===== config.mk =====
export PLATFORM = ihp-sg13g2
export DESIGN_NAME = tdm_demultiplexer_flat
export DESIGN_NICKNAME = d
export VERILOG_FILES = /design/src/rtl/tdm_demultiplexer_if.sv /design/src/rtl/tdm_demultiplexer.sv /design/src/flat_wrapper.sv
export SDC_FILE = /design/constraint.sdc
export NUM_CORES = 1
export LEC_CHECK = 0
export ABC_AREA = 1
export BUFFER_PORTS_ARGS = -buffer_cell sg13g2_buf_2
export CORE_ASPECT_RATIO = 0.9
export CORE_MARGIN = 25
export CORE_UTILIZATION = 37
export DETAILED_ROUTE_END_ITERATION = 10
export GPL_TIMING_DRIVEN = 1
export HOLD_SLACK_MARGIN = 0.02
export PLACE_DENSITY = 0.69
export SETUP_SLACK_MARGIN = 0.05
export SYNTH_ARGS = -nofsm -noshare
export SYNTH_HDL_FRONTEND = slang
export SYNTH_SLANG_ARGS = --single-unit

===== constraint.sdc =====
create_clock -name clk -period 1.25 [get_ports clk]
set_clock_uncertainty 0.2 [all_clocks]
set_input_delay 0.375 -clock clk [delete_from_list [all_inputs] [get_ports clk]]
set_output_delay 0.375 -clock clk [all_outputs]
set_load 0.02 [all_outputs]

===== src/rtl/tdm_demultiplexer_if.sv =====
// Serial TDM stream in, per-channel parallel words and framing status out.
// The master side feeds the stream; the slave side is the demultiplexer.
interface tdm_demultiplexer_if #(
  parameter int unsigned CHANNELS = 2,
  parameter int unsigned WIDTH    = 8
);

  logic                         din;
  logic                         din_valid;
  logic                         sync;
  logic [CHANNELS*WIDTH-1:0]    ch_data;
  logic [CHANNELS-1:0]          ch_valid;
  logic                         frame_done;
  logic                         sync_err;
  logic                         locked;

  modport master (
    output din,
    output din_valid,
    output sync,
    input  ch_data,
    input  ch_valid,
    input  frame_done,
    input  sync_err,
    input  locked
  );

  modport slave (
    input  din,
    input  din_valid,
    input  sync,
    output ch_data,
    output ch_valid,
    output frame_done,
    output sync_err,
    output locked
  );

endinterface


===== src/rtl/tdm_demultiplexer.sv =====
// Time-division demultiplexer: locks to a frame marker on a serial stream and
// scatters each WIDTH-bit slot into its channel's output register.
module tdm_demultiplexer #(
  parameter int unsigned CHANNELS = 2,
  parameter int unsigned WIDTH    = 8
) (
  input  logic                 clk,
  input  logic                 rst,
  tdm_demultiplexer_if.slave   bus
);

  localparam int unsigned BitCntW = (WIDTH > 1) ? $clog2(WIDTH) : 1;
  localparam int unsigned ChCntW  = (CHANNELS > 1) ? $clog2(CHANNELS) : 1;

  typedef enum logic [0:0] {
    StHunt,
    StRecv
  } state_e;

  state_e                      state_q, state_d;
  logic [WIDTH-2:0]            shift_q, shift_d;
  logic [BitCntW-1:0]          bit_cnt_q, bit_cnt_d;
  logic [ChCntW-1:0]           ch_cnt_q, ch_cnt_d;
  logic [CHANNELS*WIDTH-1:0]   ch_data_q, ch_data_d;
  logic [CHANNELS-1:0]         ch_valid_q, ch_valid_d;
  logic                        frame_done_q, frame_done_d;
  logic                        sync_err_q, sync_err_d;

  logic [WIDTH-1:0]            shift_ext;
  logic                        at_boundary;
  logic                        last_bit;
  logic                        last_ch;

  // Incoming bit appended below the held bits; on the last bit this is the full slot.
  assign shift_ext   = {shift_q, bus.din};
  assign at_boundary = (bit_cnt_q == '0) && (ch_cnt_q == '0);
  assign last_bit    = (bit_cnt_q == BitCntW'(WIDTH - 1));
  assign last_ch     = (ch_cnt_q == ChCntW'(CHANNELS - 1));

  always_ff @(posedge clk) begin
    if (rst) begin
      state_q      <= StHunt;
      shift_q      <= '0;
      bit_cnt_q    <= '0;
      ch_cnt_q     <= '0;
      ch_data_q    <= '0;
      ch_valid_q   <= '0;
      frame_done_q <= 1'b0;
      sync_err_q   <= 1'b0;
    end else begin
      state_q      <= state_d;
      shift_q      <= shift_d;
      bit_cnt_q    <= bit_cnt_d;
      ch_cnt_q     <= ch_cnt_d;
      ch_data_q    <= ch_data_d;
      ch_valid_q   <= ch_valid_d;
      frame_done_q <= frame_done_d;
      sync_err_q   <= sync_err_d;
    end
  end

  always_comb begin
    state_d      = state_q;
    shift_d      = shift_q;
    bit_cnt_d    = bit_cnt_q;
    ch_cnt_d     = ch_cnt_q;
    ch_data_d    = ch_data_q;
    ch_valid_d   = '0;
    frame_done_d = 1'b0;
    sync_err_d   = 1'b0;

    if (bus.din_valid) begin
      unique case (state_q)
        StHunt: begin
          if (bus.sync) begin
            state_d   = StRecv;
            shift_d   = shift_ext[WIDTH-2:0];
            bit_cnt_d = BitCntW'(1);
            ch_cnt_d  = '0;
          end
        end

        StRecv: begin
          if (bus.sync && !at_boundary) begin
            // Early marker: drop the partial slot and restart the frame on this bit.
            sync_err_d = 1'b1;
            shift_d    = shift_ext[WIDTH-2:0];
            bit_cnt_d  = BitCntW'(1);
            ch_cnt_d   = '0;
          end else if (!bus.sync && at_boundary) begin
            sync_err_d = 1'b1;
            state_d    = StHunt;
          end else begin
            shift_d = shift_ext[WIDTH-2:0];
            if (last_bit) begin
              bit_cnt_d                                  = '0;
              ch_data_d[int'(ch_cnt_q) * WIDTH +: WIDTH] = shift_ext;
              ch_valid_d[ch_cnt_q]                       = 1'b1;
              if (last_ch) begin
                ch_cnt_d     = '0;
                frame_done_d = 1'b1;
              end else begin
                ch_cnt_d = ch_cnt_q + ChCntW'(1);
              end
            end else begin
              bit_cnt_d = bit_cnt_q + BitCntW'(1);
            end
          end
        end

        default: state_d = StHunt;
      endcase
    end
  end

  always_comb begin
    bus.ch_data    = ch_data_q;
    bus.ch_valid   = ch_valid_q;
    bus.frame_done = frame_done_q;
    bus.sync_err   = sync_err_q;
    bus.locked     = (state_q == StRecv);
  end

endmodule


===== src/flat_wrapper.sv =====
// flat-port wrapper written by rule: the top's interface ports become plain ports
module tdm_demultiplexer_flat 
#(
  parameter int unsigned CHANNELS = 2,
  parameter int unsigned WIDTH    = 8
)
  (clk, rst, bus_din, bus_din_valid, bus_sync, bus_ch_data, bus_ch_valid, bus_frame_done, bus_sync_err, bus_locked);
  tdm_demultiplexer_if #(.CHANNELS(CHANNELS), .WIDTH(WIDTH)) bus_i ();
  input  logic clk;
  input  logic rst;
  input wire logic [$bits(bus_i.din)-1:0] bus_din;
  input wire logic [$bits(bus_i.din_valid)-1:0] bus_din_valid;
  input wire logic [$bits(bus_i.sync)-1:0] bus_sync;
  output wire logic [$bits(bus_i.ch_data)-1:0] bus_ch_data;
  output wire logic [$bits(bus_i.ch_valid)-1:0] bus_ch_valid;
  output wire logic [$bits(bus_i.frame_done)-1:0] bus_frame_done;
  output wire logic [$bits(bus_i.sync_err)-1:0] bus_sync_err;
  output wire logic [$bits(bus_i.locked)-1:0] bus_locked;
  assign bus_i.din = bus_din;
  assign bus_i.din_valid = bus_din_valid;
  assign bus_i.sync = bus_sync;
  assign bus_ch_data = bus_i.ch_data;
  assign bus_ch_valid = bus_i.ch_valid;
  assign bus_frame_done = bus_i.frame_done;
  assign bus_sync_err = bus_i.sync_err;
  assign bus_locked = bus_i.locked;
  tdm_demultiplexer #(.CHANNELS(CHANNELS), .WIDTH(WIDTH)) u_core (.clk(clk), .rst(rst), .bus(bus_i));
endmodule

==> run_results.csv <==
group,metric,value,unit
outcome,run_status,"completed",
synth,synth_cell_types,21,
placed_design,numPortBuffers,25,
die,die_y,131.2,um
sta,finalCritPeriodShare,98.50,%
pwr,total_power,1.968,mW
synth,synthXorXnorAreaFrac,0,%
sta,max_freq,812.2,MHz
layout,diodes,0,
synth,yosysTopAreaCell,"dfrbpq_1",
die,io_pins,26,
detailed_routing,wl_per_cell,18.57,um
sta,finalHoldViolCount,0,
sta,drv_slew,0,
placed_design,routabilityCongestion,0.4913,
cts,htree_levels,3,
layout,drive_gt1_share,29.30,%
layout,mostFrequentLayoutCells,"tiehi, buf_2, dfrbpq_1",
global_route,grt_pass1_wl,7725,um
die,num_rows,21,
worst_setup_path,cp.required,1160,ps
worst_setup_path,path_max_fanout,8,
detailed_routing,drc,0,
synth,post_synth_inst_count,167,
sta,rsz0062_at_grt,"true",
synth,synth_compound_area_share,6.424,%
pwr,p_int,1.667,mW
detailed_routing,drt_iter0_markers,28,
cts,cts_tree,"built",
synth,muxShareOfSynthArea,0,%
die,nWellTaps,0,
sta,fin_crit,1231,ps
synth,synth_top_area_share,56.02,%
sta,finalSetupViolCount,0,
hold_path,worstHoldPathType,"flop to flop",
synth,synth_seq_area_share,56.02,%
cts,clkTransAtPathRegs,40,ps
global_route,track_usage,3.932,%
pwr,p_leak,238.1,nW
die,die_area,0.01840,sq mm
synth,synth_comb_area_leader,"simple AND/OR/NAND/NOR gates",
layout,area_delta_synth_final,31.53,%
worst_setup_path,critical_path_class,"flop to flop",
layout,layout_commonest_cell,"tiehi",
global_route,grt_pass1_vias,1307,
die,core,0.007125,sq mm
pwr,p_sw_share,15.26,%
cts,clock_latency,220,ps
layout,fin_nets,262,
synth,ys.flop_type,"dfrbpq_1",
detailed_routing,viasPerCell,4.680,
worst_setup_path,worstSetupStartpointType,"flop",
cts,cts_hold_buf,0,
cts,cts_root_buf,"buf_4",
cts,clock_sinks,31,
pwr,p_switching,0.3004,mW
synth,yosys.area_share.simple,30.52,%
cts,cts_made_buffers,9,
detailed_routing,antenna_left,0,
worst_setup_path,crit_path_end_kind,"flop",
sta,worstMarginPinSlew,185.0,ps
die,die_w,140.2,um
synth,netlist_top_cells_area,"dfrbpq_1, nand3_1, nor2b_1",
worst_setup_path,crit_arrival,1140,ps
detailed_routing,routed_wl,4755,um
flow_run,maxCapViolations,0,
global_route,grt_overflow,0,
sta,drv_fanout,0,
global_route,grt_antenna_before_repair,0,
detailed_routing,num_vias,1198,
detailed_routing,first_pass_iters,4,
global_route,grt_max_degree,9,
pwr,p_seq_share,69.8,%
synth,synth-seq-cells,31,
sta,max_slew_margin,92.62,%
worst_setup_path,r2r_start,"u_core.bit_cnt_q[0]",
synth,syn_area,0.002711,sq mm
placed_design,dp_hpwl,3729,um
worst_setup_path,startpoint,"u_core.bit_cnt_q[0]",
placed_design,placed_cell_area,0.003284,sq mm
synth,synth_warnings,1,
pwr,p_per_area,552.0,mW/mm^2
die,initial_core_util,38.04,%
pwr,combinationalPowerShare,5.1,%
sta,hold_ws,132.9,ps
pwr,clkPwrFrac,25.0,%
cts,cts_buffer_depth,2,
pwr,peakVddDrop,6.995,mV
layout,final_cell_area,0.003565,sq mm
hold_path,hold_path_startpoint,"u_core.bit_cnt_q[2]",
sta,tns,0,ps
synth,synth.avg_cell_area,16.23,sq um
-- synthesized netlist by cell type, types with 4 or more instances --
library cell,n
inv_1,14
nor2_1,5
nor3_1,4
nor2b_1,17
nand2b_1,14
buf_1,5
dfrbpq_1,31
nand2_2,8
o21ai_1,9
nand3_1,18
nand2_1,19
a21oi_1,9
-- stage by stage --
stage	std cells	util (%)	worst slack, ps
finish	256	50.04	18.78
CTS	261	49.71	13.90
global route	256	50.04	-91.96
floorplan	197	-	-1.967
detailed placement	240	46.09	-153.0
global placement	240	46.09	-138.1
-- path summary, 6_finish.rpt --
| check | endpoint | slack [ps] | cells after the start |
|---|---|---|---|
| setup / recovery | u_core.bus.ch_data[5] | 20 | 10 |
| hold / removal | u_core.bit_cnt_q[2] | 130 | 2 |
| setup reg to reg | u_core.bus.ch_data[5] | 20 | 10 |
| hold reg to reg | u_core.bit_cnt_q[2] | 130 | 2 |
-- routing by layer --
layer   up-vias  GRT usage [%]  wire length, um
Metal2      488          10.74             2812
Metal5        -              0                0
Metal1      702              -                -
Metal4        0              0               18
Metal3        8          5.580             1924
-- state kept, by name, indices dropped and copies added (netlist names) --
| register | cells |
|---|---|
| u_core.bit_cnt_q | 3 |
| u_core.bus.ch_data | 16 |
| u_core.bus.ch_valid | 2 |
| u_core.bus.locked | 1 |
| u_core.bus.sync_err | 1 |
| u_core.ch_cnt_q | 1 |
| u_core.shift_q | 7 |
-- cell families (layout without fill, tap and decap cells) --
logic type,count (synthesis),count (layout)
compound gates,19,19
flops,31,31
simple gates,92,92
other cells,1,31
buf+inv,24,83
-- layout make-up --
type | count | area, sq um
clock inverters | 1 | 5.443
fillers | 435 | 3560
repair buffers | 57 | 533.4
clock buffers | 9 | 130.6
flip-flops and latches | 31 | 1524
multi-input cells | 111 | 1052
tie cells | 31 | 225.0
inverters | 16 | 94.35
-- worst max-delay path, stage by stage (launching register included) --
cell,delay [ps]
dfrbpq_2,200
nand2_2,60
inv_2,40
nand2_2,50
nor2_2,40
nor2b_2,170
buf_2,120
buf_8,80
nand3_1,70
nand2_1,50
nor2b_1,40
-- repair_timing --
action	4_1_cts	5_1_grt
setup buffers	11	2
pin swaps	4	6
endpoints found under the setup margin	17	24
resized for setup	6	15
gates cloned	0	0
-- power by group through the flow --
stage / clock [mW] / combinational, mW / sequential (mW)
6_report: 0.492 / 0.101 / 1.37
5_1_grt: 0.556 / 0.116 / 1.37
4_1_cts: 0.511 / 0.0957 / 1.37
3_5_place_dp: 0 / 0.0880 / 1.39
3_3_place_gp: 0 / 0.0863 / 1.39
2_1_floorplan: 0 / 0.0586 / 1.39
No activity file was read; power rests on OpenSTA's default activity.
